===== src/rtl/counter_sweep_ctrl_pkg.sv =====
// Shared types and constants for the counter sweep sequencer.
package counter_sweep_ctrl_pkg;

  typedef enum logic [2:0] {
    ST_IDLE,
    ST_SEEK,
    ST_UP,
    ST_DOWN,
    ST_DONE
  } state_t;

  localparam logic DIR_UP   = 1'b0;
  localparam logic DIR_DOWN = 1'b1;

endpackage


===== src/rtl/counter_sweep_ctrl_if.sv =====
// Control/status bundle between the config source (master) and the sequencer (slave).
interface counter_sweep_ctrl_if #(
  parameter int WIDTH   = 4,
  parameter int SWEEP_W = 8
);
  logic               start;
  logic               abort;
  logic [WIDTH-1:0]   lo_limit;
  logic [WIDTH-1:0]   hi_limit;
  logic [SWEEP_W-1:0] n_sweeps;
  logic               busy;
  logic               done;
  logic               err;
  logic [SWEEP_W-1:0] sweeps_left;

  modport master (
    output start, abort, lo_limit, hi_limit, n_sweeps,
    input  busy, done, err, sweeps_left
  );

  modport slave (
    input  start, abort, lo_limit, hi_limit, n_sweeps,
    output busy, done, err, sweeps_left
  );
endinterface


===== src/rtl/counter_sweep_ctrl_tick_prescaler.sv =====
// Step-tick generator: one tick every TICK_DIV cycles while run is high.
module counter_sweep_ctrl_tick_prescaler #(
  parameter int TICK_DIV = 4
) (
  input  logic clk,
  input  logic rst,
  input  logic clear,
  input  logic run,
  output logic tick
);
  localparam int CNT_W = (TICK_DIV > 2) ? $clog2(TICK_DIV) : 1;
  localparam logic [CNT_W-1:0] LAST = CNT_W'(TICK_DIV - 1);

  logic [CNT_W-1:0] tick_cnt;

  always_ff @(posedge clk) begin
    if (rst || clear) begin
      tick_cnt <= '0;
    end else if (run) begin
      tick_cnt <= (tick_cnt == LAST) ? '0 : tick_cnt + 1'b1;
    end
  end

  assign tick = run && (tick_cnt == LAST);
endmodule


===== src/rtl/counter_sweep_ctrl.sv =====
// Sequencer that seeks an up/down counter to lo, then runs N lo->hi->lo sweeps.
module counter_sweep_ctrl
  import counter_sweep_ctrl_pkg::*;
#(
  parameter int WIDTH    = 4,
  parameter int TICK_DIV = 4,
  parameter int SWEEP_W  = 8
) (
  input  logic                 clk,
  input  logic                 rst,
  counter_sweep_ctrl_if.slave  cfg,
  input  logic [WIDTH-1:0]     ctr_count,
  output logic                 ctr_en,
  output logic                 ctr_sel,
  output logic                 ctr_trigger
);
  state_t             state;
  logic [WIDTH-1:0]   lo_q;
  logic [WIDTH-1:0]   hi_q;
  logic [SWEEP_W-1:0] n_q;
  logic [SWEEP_W-1:0] sweeps_left_q;
  logic               busy_q;
  logic               done_q;
  logic               err_q;
  logic               cfg_bad;
  logic               accept;
  logic               tick;

  always_comb begin
    cfg_bad = (cfg.lo_limit >= cfg.hi_limit) || (cfg.n_sweeps == '0);
    accept  = (state == ST_IDLE) && cfg.start && !cfg_bad;
  end

  counter_sweep_ctrl_tick_prescaler #(
    .TICK_DIV (TICK_DIV)
  ) u_tick_prescaler (
    .clk   (clk),
    .rst   (rst),
    .clear (accept),
    .run   (busy_q),
    .tick  (tick)
  );

  always_ff @(posedge clk) begin
    if (rst) begin
      state         <= ST_IDLE;
      lo_q          <= '0;
      hi_q          <= '0;
      n_q           <= '0;
      sweeps_left_q <= '0;
      busy_q        <= 1'b0;
      done_q        <= 1'b0;
      err_q         <= 1'b0;
      ctr_en        <= 1'b0;
      ctr_sel       <= DIR_UP;
      ctr_trigger   <= 1'b0;
    end else begin
      ctr_trigger <= 1'b0;
      done_q      <= 1'b0;
      if (state != ST_IDLE && cfg.abort) begin
        state  <= ST_IDLE;
        busy_q <= 1'b0;
        ctr_en <= 1'b0;
      end else begin
        case (state)
          ST_IDLE: begin
            if (cfg.start) begin
              if (cfg_bad) begin
                err_q <= 1'b1;
              end else begin
                lo_q          <= cfg.lo_limit;
                hi_q          <= cfg.hi_limit;
                n_q           <= cfg.n_sweeps;
                sweeps_left_q <= cfg.n_sweeps;
                err_q         <= 1'b0;
                busy_q        <= 1'b1;
                ctr_en        <= 1'b1;
                state         <= ST_SEEK;
              end
            end
          end
          ST_SEEK: begin
            if (tick) begin
              if (ctr_count == lo_q) begin
                state <= ST_UP;
              end else begin
                ctr_trigger <= 1'b1;
                ctr_sel     <= (ctr_count > lo_q) ? DIR_DOWN : DIR_UP;
              end
            end
          end
          ST_UP: begin
            if (tick) begin
              if (ctr_count == hi_q) begin
                state <= ST_DOWN;
              end else begin
                ctr_trigger <= 1'b1;
                ctr_sel     <= DIR_UP;
              end
            end
          end
          ST_DOWN: begin
            if (tick) begin
              if (ctr_count == lo_q) begin
                sweeps_left_q <= sweeps_left_q - 1'b1;
                // Last sweep: leave busy now so done and !busy coincide in ST_DONE.
                if (sweeps_left_q == SWEEP_W'(1)) begin
                  state  <= ST_DONE;
                  busy_q <= 1'b0;
                  ctr_en <= 1'b0;
                  done_q <= 1'b1;
                end else begin
                  state <= ST_UP;
                end
              end else begin
                ctr_trigger <= 1'b1;
                ctr_sel     <= DIR_DOWN;
              end
            end
          end
          ST_DONE: state <= ST_IDLE;
          default: state <= ST_IDLE;
        endcase
      end
    end
  end

  assign cfg.busy        = busy_q;
  assign cfg.done        = done_q;
  assign cfg.err         = err_q;
  assign cfg.sweeps_left = sweeps_left_q;
endmodule


===== src/flat_wrapper.sv =====
// flat-port wrapper written by rule: the top's interface ports become plain ports
module counter_sweep_ctrl_flat import counter_sweep_ctrl_pkg::*;
#(
  parameter int WIDTH    = 4,
  parameter int TICK_DIV = 4,
  parameter int SWEEP_W  = 8
)
  (clk, rst, ctr_count, ctr_en, ctr_sel, ctr_trigger, cfg_start, cfg_abort, cfg_lo_limit, cfg_hi_limit, cfg_n_sweeps, cfg_busy, cfg_done, cfg_err, cfg_sweeps_left);
  counter_sweep_ctrl_if #(.WIDTH(WIDTH), .SWEEP_W(SWEEP_W)) cfg_i ();
  input  logic clk;
  input  logic rst;
  input  logic [WIDTH-1:0] ctr_count;
  output logic ctr_en;
  output logic ctr_sel;
  output logic ctr_trigger;
  input wire logic [$bits(cfg_i.start)-1:0] cfg_start;
  input wire logic [$bits(cfg_i.abort)-1:0] cfg_abort;
  input wire logic [$bits(cfg_i.lo_limit)-1:0] cfg_lo_limit;
  input wire logic [$bits(cfg_i.hi_limit)-1:0] cfg_hi_limit;
  input wire logic [$bits(cfg_i.n_sweeps)-1:0] cfg_n_sweeps;
  output wire logic [$bits(cfg_i.busy)-1:0] cfg_busy;
  output wire logic [$bits(cfg_i.done)-1:0] cfg_done;
  output wire logic [$bits(cfg_i.err)-1:0] cfg_err;
  output wire logic [$bits(cfg_i.sweeps_left)-1:0] cfg_sweeps_left;
  assign cfg_i.start = cfg_start;
  assign cfg_i.abort = cfg_abort;
  assign cfg_i.lo_limit = cfg_lo_limit;
  assign cfg_i.hi_limit = cfg_hi_limit;
  assign cfg_i.n_sweeps = cfg_n_sweeps;
  assign cfg_busy = cfg_i.busy;
  assign cfg_done = cfg_i.done;
  assign cfg_err = cfg_i.err;
  assign cfg_sweeps_left = cfg_i.sweeps_left;
  counter_sweep_ctrl #(.WIDTH(WIDTH), .TICK_DIV(TICK_DIV), .SWEEP_W(SWEEP_W)) u_core (.clk(clk), .rst(rst), .cfg(cfg_i), .ctr_count(ctr_count), .ctr_en(ctr_en), .ctr_sel(ctr_sel), .ctr_trigger(ctr_trigger));
endmodule

===== config.mk =====
export PLATFORM = ihp-sg13g2
export DESIGN_NAME = counter_sweep_ctrl_flat
export DESIGN_NICKNAME = d
export VERILOG_FILES = /design/src/rtl/counter_sweep_ctrl_pkg.sv /design/src/rtl/counter_sweep_ctrl_if.sv /design/src/rtl/counter_sweep_ctrl_tick_prescaler.sv /design/src/rtl/counter_sweep_ctrl.sv /design/src/flat_wrapper.sv
export SDC_FILE = /design/constraint.sdc
export NUM_CORES = 1
export LEC_CHECK = 0
export BUFFER_PORTS_ARGS = -buffer_cell sg13g2_buf_2
export CAP_MARGIN = 20
export CORE_MARGIN = 20
export CORE_UTILIZATION = 40
export DETAILED_ROUTE_END_ITERATION = 7
export MAX_ROUTING_LAYER = Metal4
export SLEW_MARGIN = 20
export SYNTH_ARGS = -nofsm -noshare
export SYNTH_HDL_FRONTEND = slang
export SYNTH_SLANG_ARGS = --single-unit

===== constraint.sdc =====
create_clock -name clk -period 1.54 [get_ports clk]
set_clock_uncertainty 0.15 [all_clocks]
set_input_delay 0.231 -clock clk [delete_from_list [all_inputs] [get_ports clk]]
set_output_delay 0.231 -clock clk [all_outputs]
set_load 0.02 [all_outputs]

# --- After elaboration in Yosys (flattened, before gate mapping) ---
# Index checks and enable logic that the tools add are counted.
word_totals:
  wordCells: 96
  reg_bits: 26
classes:
  n_lt_le_gt_ge: 2
  n_mux: 37
  add_sub_neg: 2
  reduce_logical: 21
  eq_ne: 19
  bitwise_logic: 5
ops:
  columns: ["operator", "count"]
  rows:
  - ["$mux W8", 4]
  - ["$mux W3", 9]
  - ["$mux W1", 18]
  - ["$pmux W8 S2", 1]
  - ["$reduce_and A8 Y1", 2]
  - ["$ne A2 B1 Y1 const B", 7]
  - ["$pmux W3 S4", 1]
  - ["$reduce_and A6 Y1", 2]
  - ["$ne A2 B2 Y1 const B", 5]
  - ["$eq A4 B4 Y1", 2]
  - ["$eq A8 B1 Y1 const B", 1]
  - ["$logic_not A8 Y1", 1]
  - ["$sub A8 B1 Y8 const B", 1]
  - ["$eq A3 B2 Y1 const B", 2]
  - ["$reduce_bool A3 Y1", 2]
  - ["$not A1 Y1", 5]
  - ["$reduce_or A5 Y1", 1]
  - ["$ge A4 B4 Y1", 1]
  - ["$gt A4 B4 Y1", 1]
  - ["$logic_and A1 B1 Y1", 4]
  - ["$pmux W1 S2", 2]
  - ["$reduce_and A4 Y1", 1]
  - ["$reduce_or A2 Y1", 2]
  - ["$eq A3 B1 Y1 const B", 1]
  - ["other kinds (9)", 10]

# --- Logic depth before layout (Yosys ltp) ---
# Gate-level depths: netlist (run 1).
logic_depth:
  depth_word: 5
  ltp_mapped: 8

# --- Cells and area by module ---
# Synthesis (run 1) repeated with hierarchy kept, for this count alone.
unflattened:
  cells_unflattened: 213
  hier_area_um2: 3066.3
by_module_without_submodules:
  columns: ["module", "cells_each", "seq_area_each_um2", "n_inst", "area_per_inst_um2"]
  rows:
  - ["counter_sweep_ctrl", 204, 1175.7, 1, 2883.0]
  - ["counter_sweep_ctrl_tick_prescaler", 9, 98.0, 1, 183.3]

# --- Least setup slack after synthesis (run 1) ---
# No wires, ideal clock.
synth_path:
  kind: "input-to-reg"
  startpoint: "input cfg_hi_limit[3]"
  endpoint: "register u_core.sweeps_left_q[0] (netlist: u_core.cfg.sweeps_left[0])"
  arrival_time_ns: 1.055
  path_stages: 7
  slack_ns: 0.197
  setup_ns: 0.138
  path_buffers: 1
  cell_sequence: "nor2b_2 a221oi_1 a221oi_1 a21o_1 buf_2 o21ai_1 a221oi_1"
synth_between:
  elab_chain_cells: 4
synth_rtl:
  columns: ["element", "line_no", "rtl"]
  rows:
  - ["from (decl)", "flat_wrapper.sv:19", "input wire logic [$bits(cfg_i.hi_limit)-1:0] cfg_hi_limit;"]
  - ["$ge A4 B4 Y1", "counter_sweep_ctrl.sv:30", "cfg_bad = (cfg.lo_limit >= cfg.hi_limit) || (cfg.n_sweeps == '0);"]
  - ["$logic_or A1 B1 Y1", "counter_sweep_ctrl.sv:30", null]
  - ["$ne A2 B2 Y1 (no line)", null, null]
  - ["$reduce_and A6 Y1 (no line)", null, null]
  - ["to (signal assigned)", "counter_sweep_ctrl.sv:74", "sweeps_left_q <= cfg.n_sweeps;"]
  - ["to (signal assigned)", "counter_sweep_ctrl.sv:105", "sweeps_left_q <= sweeps_left_q - 1'b1;"]
  - ["to (decl)", "counter_sweep_ctrl.sv:21", "logic [SWEEP_W-1:0] sweeps_left_q;"]
# No other way between the ends.
# A chain may end at the register's enable or synchronous reset.

# --- Worst setup path in the final report (run 1) ---
layout_path:
  startpoint: "register u_core.lo_q[2]"
  endpoint: "register u_core.state[0]"
layout_between:
  elab_chain_cells: 3
  word_cells_on_any_way: 4
  classes_between: "eq/ne: 3; reduce/logical: 1"
layout_rtl:
  columns: ["element", "line_no", "rtl"]
  rows:
  - ["from (decl)", "counter_sweep_ctrl.sv:18", "logic [WIDTH-1:0] lo_q;"]
  - ["from (signal assigned)", "counter_sweep_ctrl.sv:71", "lo_q <= cfg.lo_limit;"]
  - ["$eq A4 B4 Y1 (*)", "counter_sweep_ctrl.sv:84, counter_sweep_ctrl.sv:104", null]
  - ["$ne A2 B1 Y1 (no line)", null, null]
  - ["$reduce_and A8 Y1 (no line) (*)", null, null]
  - ["to (signal assigned)", "counter_sweep_ctrl.sv:85", "state <= ST_UP;"]
  - ["to (signal assigned)", "counter_sweep_ctrl.sv:108", "state <= ST_DONE;"]
  - ["to (signal assigned)", "counter_sweep_ctrl.sv:113", "state <= ST_UP;"]
  - ["to (decl)", "counter_sweep_ctrl.sv:17", "state_t state;"]
# Mark *: on every way between the ends. The rest lies on a longest branch, timed or not.

==> impl_metrics.ini, run 1 <==
[setup_path]
worstPathCellList = xnor2_1, nand4_1, buf_1, nor2_1, o21ai_1, or4_1, a21oi_1
cp-start-kind = flip-flop
max_stage_delay_ns = 0.23
endpoint_kind = flip-flop
crit_type = flip-flop to flip-flop
crit_required_ns = 1.46
cp_max_fo = 4
critical_path.slowest_cell = dfrbpq_1
cpLargestDelayFamily = simple AND/OR/NAND/NOR gates
cp_num_buf_inv = 1
worstPathArrival_ns = 1.31

[floorplan]
dieWidth_um = 125
taps = 0
coreArea_sq_um = 6740
die_area_sq_um = 15700
initial_core_util_pct = 43.3
io_pins = 38
row_count = 21
die_h_um = 125

[route]
wl_metal2_um = 3100
routedWlPerCell_um = 21.4
drt.antenna.violating_nets = 0
drc = 0
wl_metal3_um = 2560
wl_metal4_um = 37
drtPass1Iterations = 4
drt_iter0_drc = 77
highest_layer = Metal4
vias_per_cell = 5.52
dr_total_vias = 1467
drt-total-wl_um = 5700

[place]
pre_cts_ws_ns = 0.0618
place_congestion = 0.601
io_buffers = 37
placed_cells = 259
hpwlAfterDp_um = 4680
place_area_sq_um = 3490

[grt]
grt_max_degree = 9
grt.overflow.total = 0
grt_pass1_vias = 1547
antenna_found_initial = 0
grt_pass1_wl_um = 9150
track_usage_pct = 7.17

[sta]
relSlewSlack_pct = 87.3
fmax_ghz = 0.718
worstMarginPinSlew_ns = 0.319
fin_tns_setup_ns = 0
setup_violations = 0
drv_slew = 0
rsz0062_at_grt = false
setup_ws_ns = 0.148
fin_crit_ns = 1.39
drv_fanout = 0
finalHoldViolations = 0
min_period_over_period_pct = 90.4

[layout]
multiInputGateArea_sq_um = 1500
seq_area_sq_um = 1270
finish.instance_area_sq_um = 3570
syn_to_final_growth_pct = 22.3
fill_cells = 417
fin_nets = 290
drive_gt1_share_pct = 18.0
utilization_pct = 53.0
diodes = 0
layoutNonFillerInstCount = 266

[synth]
yosys_warnings = 1
yosysSeqAreaShare_pct = 43.6
avgSynthCellArea_sq_um = 15.3
ys_ff_latch = 26
yosysTopAreaCellShare_pct = 43.6
synth_top_cell_by_area = dfrbpq_1
syn_inst = 191
ys.flop_type = dfrbpq_1
synthTopCellsByArea = dfrbpq_1 (44%), mux2_1 (6.8%), o21ai_1 (5.9%)
synth_area_sq_um = 2920
synth_cell_types = 31

[clock_network]
cts.htree.levels = 2
insertion_delay_ns = 0.20
cts_tree = done
cts_max_path_buffers = 2
clkSlewWorstSetupHoldPaths_ns = 0.05
post-cts-setup-buffer-count = 0
ctsHoldBuffers = 0
cts_resized = 0
clock_sinks = 26
cts-root-buf = buf_4
numCtsBuffers = 5

[run]
drv_cap = 0

[power_and_ir_drop]
peakVddDrop_mv = 2.70
p_leak_uw = 0.207
power.density_nw_per_um2 = 405

[hold_path]
min_path_type = input port to flip-flop

[run_status]
outcome = finished, final reports clean
[cells by family (layout without fill, tap and decap cells)]
logic type | count (synthesis) | after routing | share of synthesized area [%]
DFF | 26 | 26 | 43.6
muxes | 11 | 11 | 6.83
xor gates and xnor gates | 10 | 10 | 4.97
buffers and inverters | 20 | 70 | 4.66
AOI/OAI and AO/OA | 46 | 46 | 15.9
and+or+nand+nor | 77 | 77 | 23.8
other | 1 | 26 | 0.248
[cell usage in the layout, fill, tap and decap left out]
cell type,n
nor4_1,4
inv_1,13
nor4_2,1
nand2_2,1
buf_4,5
nand2b_1,5
xnor2_1,9
tiehi,26
dfrbpq_1,26
or4_1,1
a21oi_2,1
or3_1,2
nand3_1,2
and2_1,12
nor2b_2,1
a21o_1,2
nor2b_1,5
a221oi_1,6
nor3_1,9
xor2_1,1
a21oi_1,17
or2_1,2
a22oi_1,1
buf_2,38
nand3b_1,1
nor2_1,16
buf_1,13
nand2_1,12
mux2_1,11
o21ai_1,19
nand4_1,3
buf_8,1
[Yosys cell counts (4+ instances only)]
master	instances
a21oi_1	17
a221oi_1	6
and2_1	12
buf_1	6
dfrbpq_1	26
inv_1	11
mux2_1	11
nand2_1	12
nand2b_1	5
nor2_1	16
nor2b_1	5
nor3_1	9
nor4_1	4
o21ai_1	19
xnor2_1	9
[registers in the layout, summed over array words and instances (netlist names)]
name	cells
u_core.state	3
u_core.cfg.busy	1
u_core.lo_q	4
u_core.ctr_trigger	1
u_core.cfg.done	1
u_core.cfg.err	1
u_core.u_tick_prescaler.tick_cnt	2
u_core.hi_q	4
u_core.ctr_sel	1
u_core.cfg.sweeps_left	8
[routing by layer]
metal   global-route usage [%]  up-vias
Metal1                       -      811
Metal2                    12.7      648
Metal3                    8.41        8
Metal4                       0        0
Metal5                       -        -
[cell type report]
class | instances | share of cell area (%)
Inverter | 11 | 1.68
Multi-Input combinational cell | 144 | 42.1
Timing Repair Buffer | 52 | 13.0
Tie cell | 26 | 5.28
Sequential cell | 26 | 35.7
Clock buffer | 5 | 2.03
Clock inverter | 2 | 0.305
[through the flow]
stage                     power (uW)  hold WS, ns
after detailed placement        1190        0.157
after floorplan                 1110        0.140
after global placement          1190        0.157
after CTS                       1460       0.0500
final                           1450       0.0563
after global routing            1510       0.0511
[power by group]
part / switching (uW) / internal, uW
clock: 144 / 124
combinational: 109 / 97.0
sequential: 20.0 / 953
[worst paths after layout]
check,slack [ns],end,start,cells after the start
setup / recovery,0.15,u_core.state[0],u_core.lo_q[2],7
hold / removal,0.06,u_core.u_tick_prescaler.tick_cnt[0],rst,2
setup reg to reg,0.15,u_core.state[0],u_core.lo_q[2],7
hold reg to reg,0.16,u_core.cfg.err,u_core.cfg.err,2
[worst reg2reg max path, delay by kind of cell (launching register included)]
kind | cells | stage delay, ns
xor gates and xnor gates | 1 | 0.11
buffers and inverters | 1 | 0.12
AOI/OAI and AO/OA | 2 | 0.17
DFF | 1 | 0.23
and+or+nand+nor | 3 | 0.48
Power figures use the tool's default switching activity.
==> run 2, diff against run 1 <==
--- a/config.mk
+++ b/config.mk
@@ -7,7 +7,6 @@
 export LEC_CHECK = 0
 export BUFFER_PORTS_ARGS = -buffer_cell sg13g2_buf_2
 export CAP_MARGIN = 20
-export CORE_MARGIN = 20
 export CORE_UTILIZATION = 40
 export DETAILED_ROUTE_END_ITERATION = 7
 export MAX_ROUTING_LAYER = Metal4
==> impl_metrics.ini, run 2 (same netlist as run 1, synthesis figures left out) <==
[run_status]
outcome = finished, final reports clean

[grt]
antenna_found_initial = 0
grt_pass1_wl_um = 9270
grt_pass1_vias = 1574
grt_max_degree = 9
grt.overflow.total = 0
track_usage_pct = 7.86

[route]
drtPass1Iterations = 4
drc = 0
drt.antenna.violating_nets = 0
routedWlPerCell_um = 20.9
dr_total_vias = 1463
vias_per_cell = 5.50
drt-total-wl_um = 5570
drt_iter0_drc = 78

[hold_path]
worstHoldStart = rst
min_path_type = input port to flip-flop
whs_path_depth = 2

[setup_path]
worstPathCellList = xnor2_1, nand4_1, buf_2, nor2_1, o21ai_1, or4_1, a21oi_1
cp-start-kind = flip-flop
cp_num_buf_inv = 1
worstPathArrival_ns = 1.34
crit_cells = 7
regToRegStartpoint = u_core.lo_q[3]
r2r_slack_ns = 0.12
crit_required_ns = 1.46
reg2reg_to = u_core.state[0]
rr_worst_depth = 7
crit_type = flip-flop to flip-flop
cp_max_fo = 6
cpLargestDelayFamily = simple AND/OR/NAND/NOR gates
critical_path.slowest_cell = dfrbpq_1
max_stage_delay_ns = 0.22
crit_end = u_core.state[0]
crit_start = u_core.lo_q[3]
endpoint_kind = flip-flop

[clock_network]
clkSlewWorstSetupHoldPaths_ns = 0.05
cts.htree.levels = 2
cts-root-buf = buf_4
cts_max_path_buffers = 2
clock_sinks = 26
insertion_delay_ns = 0.20
cts_tree = done
numCtsBuffers = 5
post-cts-setup-buffer-count = 0

[layout]
largest_reg_flops = 8
final_common_cell = buf_2
fin_nets = 290
diodes = 0
final_cell_mix = buf_2 (38), dfrbpq_1 (26), tiehi (26), o21ai_1 (19), a21oi_1 (17)
drive_gt1_share_pct = 18.8
finish.instance_area_sq_um = 3590
syn_to_final_growth_pct = 23.0

[sta]
fin_crit_ns = 1.42
drv_slew = 0
drv_fanout = 0
finalHoldViolations = 0
relSlewSlack_pct = 89.7
worstMarginPinSlew_ns = 0.258
fin_tns_setup_ns = 0
fmax_ghz = 0.703
min_period_over_period_pct = 92.3
setup_violations = 0
rsz0062_at_grt = false

[floorplan]
die_h_um = 120
die_area_sq_um = 14500
row_count = 22
dieWidth_um = 120
io_pins = 38
initial_core_util_pct = 41.3
taps = 0
coreArea_sq_um = 7070

[run]
drv_cap = 0

[place]
io_buffers = 37
hpwlAfterDp_um = 4530
place_congestion = 0.566
place_area_sq_um = 3500

[power_and_ir_drop]
p_leak_uw = 0.231
power.density_nw_per_um2 = 405
peakVddDrop_mv = 12.5
## run 2: cell count changes in the layout (fill, tap and decap cells not counted)
cell,delta
nor2b_2,+1
buf_8,+1
buf_1,-1
nor2b_1,-1
## run 2: worst min-delay path by stage
stage / to / slack [ns]
after floorplan: u_core.u_tick_prescaler.tick_cnt[0] / 0.14
after global placement: u_core.cfg.err / 0.15
after detailed placement: u_core.cfg.err / 0.15
after CTS: u_core.u_tick_prescaler.tick_cnt[1] / 0.05
after global routing: u_core.u_tick_prescaler.tick_cnt[0] / 0.05
final: u_core.u_tick_prescaler.tick_cnt[1] / 0.05
## run 2: area by class of cell
cell class,instances,area [sq um]
sequential,26,1270
timing repair buffer,52,479
tie,26,189
fill,426,3470
inverter,11,59.9
clock inverter,2,10.9
clock buffer,5,72.6
multi-input combinational,144,1510
## run 2: power by group
| group | internal [uW] | switching (uW) |
|---|---|---|
| logic | 99.6 | 108 |
| registers | 953 | 21.2 |
| clock network | 124 | 148 |
## run 2: per-layer routing
metal	up-vias	wire length (um)	part of all wire, %	GRT usage [%]
Metal1	808	-	-	-
Metal2	637	3240	58	15.1
Metal3	18	2250	40	8.35
Metal4	0	86	1.5	0
Metal5	-	0	0	-
## run 2: worst register-to-register path: cells and delay by family (launching register included)
| kind | cells | stage delay (ns) |
|---|---|---|
| and+or+nand+nor | 3 | 0.48 |
| DFF | 1 | 0.22 |
| AOI/OAI and AO/OA | 2 | 0.17 |
| buffers and inverters | 1 | 0.15 |
| xor gates and xnor gates | 1 | 0.11 |
## run 2: repair_timing
action | in CTS | in global routing
hold buffers | 0 | 0
resized for setup | 0 | 2
endpoints found under the hold margin | 0 | 0
setup endpoints to repair | 0 | 3
## run 2: metrics by stage
stage,total power [uW],cells,setup WS [ns],hold WS [ns],utilization (%)
after floorplan,1110,216,0.197,0.140,-
after global placement,1190,259,0.0142,0.147,49.6
after detailed placement,1190,259,0.0113,0.152,49.6
after CTS,1470,266,0.0860,0.0463,50.8
after global routing,1520,266,0.0223,0.0474,50.8
final,1450,266,0.118,0.0525,50.8
==> run 3, diff against run 2 <==
--- a/config.mk
+++ b/config.mk
@@ -8,6 +8,7 @@
 export BUFFER_PORTS_ARGS = -buffer_cell sg13g2_buf_2
 export CAP_MARGIN = 20
 export CORE_UTILIZATION = 40
+export CTS_BUF_LIST = sg13g2_buf_8 sg13g2_buf_16
 export DETAILED_ROUTE_END_ITERATION = 7
 export MAX_ROUTING_LAYER = Metal4
 export SLEW_MARGIN = 20
==> constraint.sdc (replaced) <==
create_clock -name clk -period 1.54 [get_ports clk]
set_clock_uncertainty 0.15 [all_clocks]
set_input_delay 0.077 -clock clk [delete_from_list [all_inputs] [get_ports clk]]
set_output_delay 0.077 -clock clk [all_outputs]
set_load 0.02 [all_outputs]
==> impl_metrics.ini, run 3 (same netlist as run 1, synthesis figures left out) <==
[sta]
min_period_over_period_pct = 91.6
fin_tns_setup_ns = 0
worstMarginPinSlew_ns = 0.295
drv_slew = 0
setup_violations = 0
rsz0062_at_grt = false
drv_fanout = 0
fmax_ghz = 0.709
finalHoldViolations = 0
relSlewSlack_pct = 88.2
setup_ws_ns = 0.130
fin_crit_ns = 1.41

[layout]
utilization_pct = 50.8
syn_to_final_growth_pct = 23.0
diodes = 0
final_cell_mix = buf_2 (37), dfrbpq_1 (26), tiehi (26), o21ai_1 (19), a21oi_1 (17)
fin_nets = 286
seq_area_sq_um = 1270
drive_gt1_share_pct = 18.7
fill_cells = 430
final_common_cell = buf_2
largest_reg_flops = 8
multiInputGateArea_sq_um = 1510

[floorplan]
taps = 0
io_pins = 38
die_area_sq_um = 14500
initial_core_util_pct = 41.3
coreArea_sq_um = 7070
dieWidth_um = 120
row_count = 22
die_h_um = 120

[place]
hpwlAfterDp_um = 4630
io_buffers = 37
place_congestion = 0.567
pre_cts_ws_ns = 0.0853

[setup_path]
max_stage_delay_ns = 0.21
worstPathArrival_ns = 1.28
crit_required_ns = 1.41
regToRegStartpoint = u_core.lo_q[3]
r2r_slack_ns = 0.13
critical_path.slowest_cell = dfrbpq_1
crit_type = flip-flop to flip-flop
cp_max_fo = 6
rr_worst_depth = 7
worstPathCellList = xnor2_1, nand4_1, buf_1, nor2_1, o21ai_1, or4_1, a21oi_1
endpoint_kind = flip-flop
reg2reg_to = u_core.state[0]
cp-start-kind = flip-flop

[grt]
grt_max_degree = 9
use_metal4_pct = 0
use_metal2_pct = 15.2
grt.metal3_usage_pct = 8.50
grt.overflow.total = 0
grt_pass1_wl_um = 9270
grt_pass1_vias = 1550
busiest_layer = Metal2
antenna_found_initial = 0
track_usage_pct = 7.96

[run]
drv_cap = 0

[clock_network]
numCtsBuffers = 5
cts_tree = done
insertion_delay_ns = 0.14
cts.htree.levels = 2
cts-root-buf = buf_8
cts_max_path_buffers = 2
clock_sinks = 26
clkSlewWorstSetupHoldPaths_ns = 0.03

[route]
drt_iter0_drc = 95
dr_total_vias = 1510
drt-total-wl_um = 5730
drc = 0
drtPass1Iterations = 4
drt.antenna.violating_nets = 0
routedWlPerCell_um = 21.9
vias_per_cell = 5.76

[power_and_ir_drop]
clkPwrFrac_pct = 25.6
combPwrFrac_pct = 12.7
swShare_pct = 18.4
seqPwrFrac_pct = 61.7
p_leak_uw = 0.230
internal-power_uw = 1290
peakVddDrop_mv = 3.92
switchingPower_uw = 292
power.density_nw_per_um2 = 442
power_uw = 1590

[hold_path]
whs_path_depth = 3
hold_end = u_core.cfg.sweeps_left[0]
min_path_type = input port to flip-flop
worstHoldStart = cfg_n_sweeps[0]

[run_status]
outcome = finished, final reports clean
==> run 3: cell types whose count changed in the layout (fill, tap and decap cells not counted) <==
cell           delta
buf_4             -4
buf_1             -3
buf_8             +3
a21o_1            -1
a21o_2            +1
buf_2             -1
dlygate4sd3_1     +1
==> run 3: metal layers <==
layer   up-vias  routed length, um
Metal1      801                  -
Metal2      677               3200
Metal3       32               2390
Metal4        0                134
Metal5        -                  0
==> run 3: how the worst max path moves through the flow <==
| stage | from | end | depth (start not counted) |
|---|---|---|---|
| finish | u_core.lo_q[3] | u_core.state[0] | 7 |
| floorplan | u_core.cfg.busy | u_core.cfg.sweeps_left[0] | 7 |
| global placement | u_core.state[1] | u_core.cfg.sweeps_left[4] | 7 |
| CTS | u_core.state[1] | u_core.cfg.sweeps_left[0] | 6 |
| detailed placement | cfg_hi_limit[3] | u_core.lo_q[0] | 8 |
| global route | u_core.state[1] | u_core.hi_q[2] | 6 |
==> run 3: stage by stage <==
| step | area (sq um) | hold slack [ns] | std cells |
|---|---|---|---|
| 2_1_floorplan | 3100 | -0.0143 | 216 |
| 3_3_place_gp | 3440 | 0.0988 | 254 |
| 3_5_place_dp | 3440 | 0.0959 | 254 |
| 4_1_cts | 3590 | 0.0363 | 262 |
| 5_1_grt | 3590 | 0.0444 | 262 |
| 6_report | 3590 | 0.0490 | 262 |
==> run 3: layout make-up <==
type	count	area share (%)
multi-input combinational	144	42.0
timing repair buffer	48	12.0
tie	26	5.25
inverter	11	1.67
sequential	26	35.5
clock inverter	2	0.303
clock buffer	5	3.28
==> run 3: repair_timing <==
| item | CTS | global route |
|---|---|---|
| setup buffers | 0 | 0 |
| endpoints found under the setup margin | 0 | 4 |
| resized for setup | 0 | 2 |
| endpoints found under the hold margin | 3 | 0 |
| hold buffers | 1 | 0 |
==> run 3: power by group through the flow <==
stage	Clock [uW]	Sequential, uW	Combinational [uW]
2_1_floorplan	0	991	124
3_3_place_gp	0	987	198
3_5_place_dp	0	988	198
4_1_cts	421	979	200
5_1_grt	453	982	223
6_report	406	979	201
==> run 3: critical path, delay by kind of cell, from the launching register on <==
family	cells	cell delay, ns
buffers and inverters	1	0.17
and+or+nand+nor	3	0.48
xor gates and xnor gates	1	0.11
AOI/OAI and AO/OA	2	0.17
DFF	1	0.21
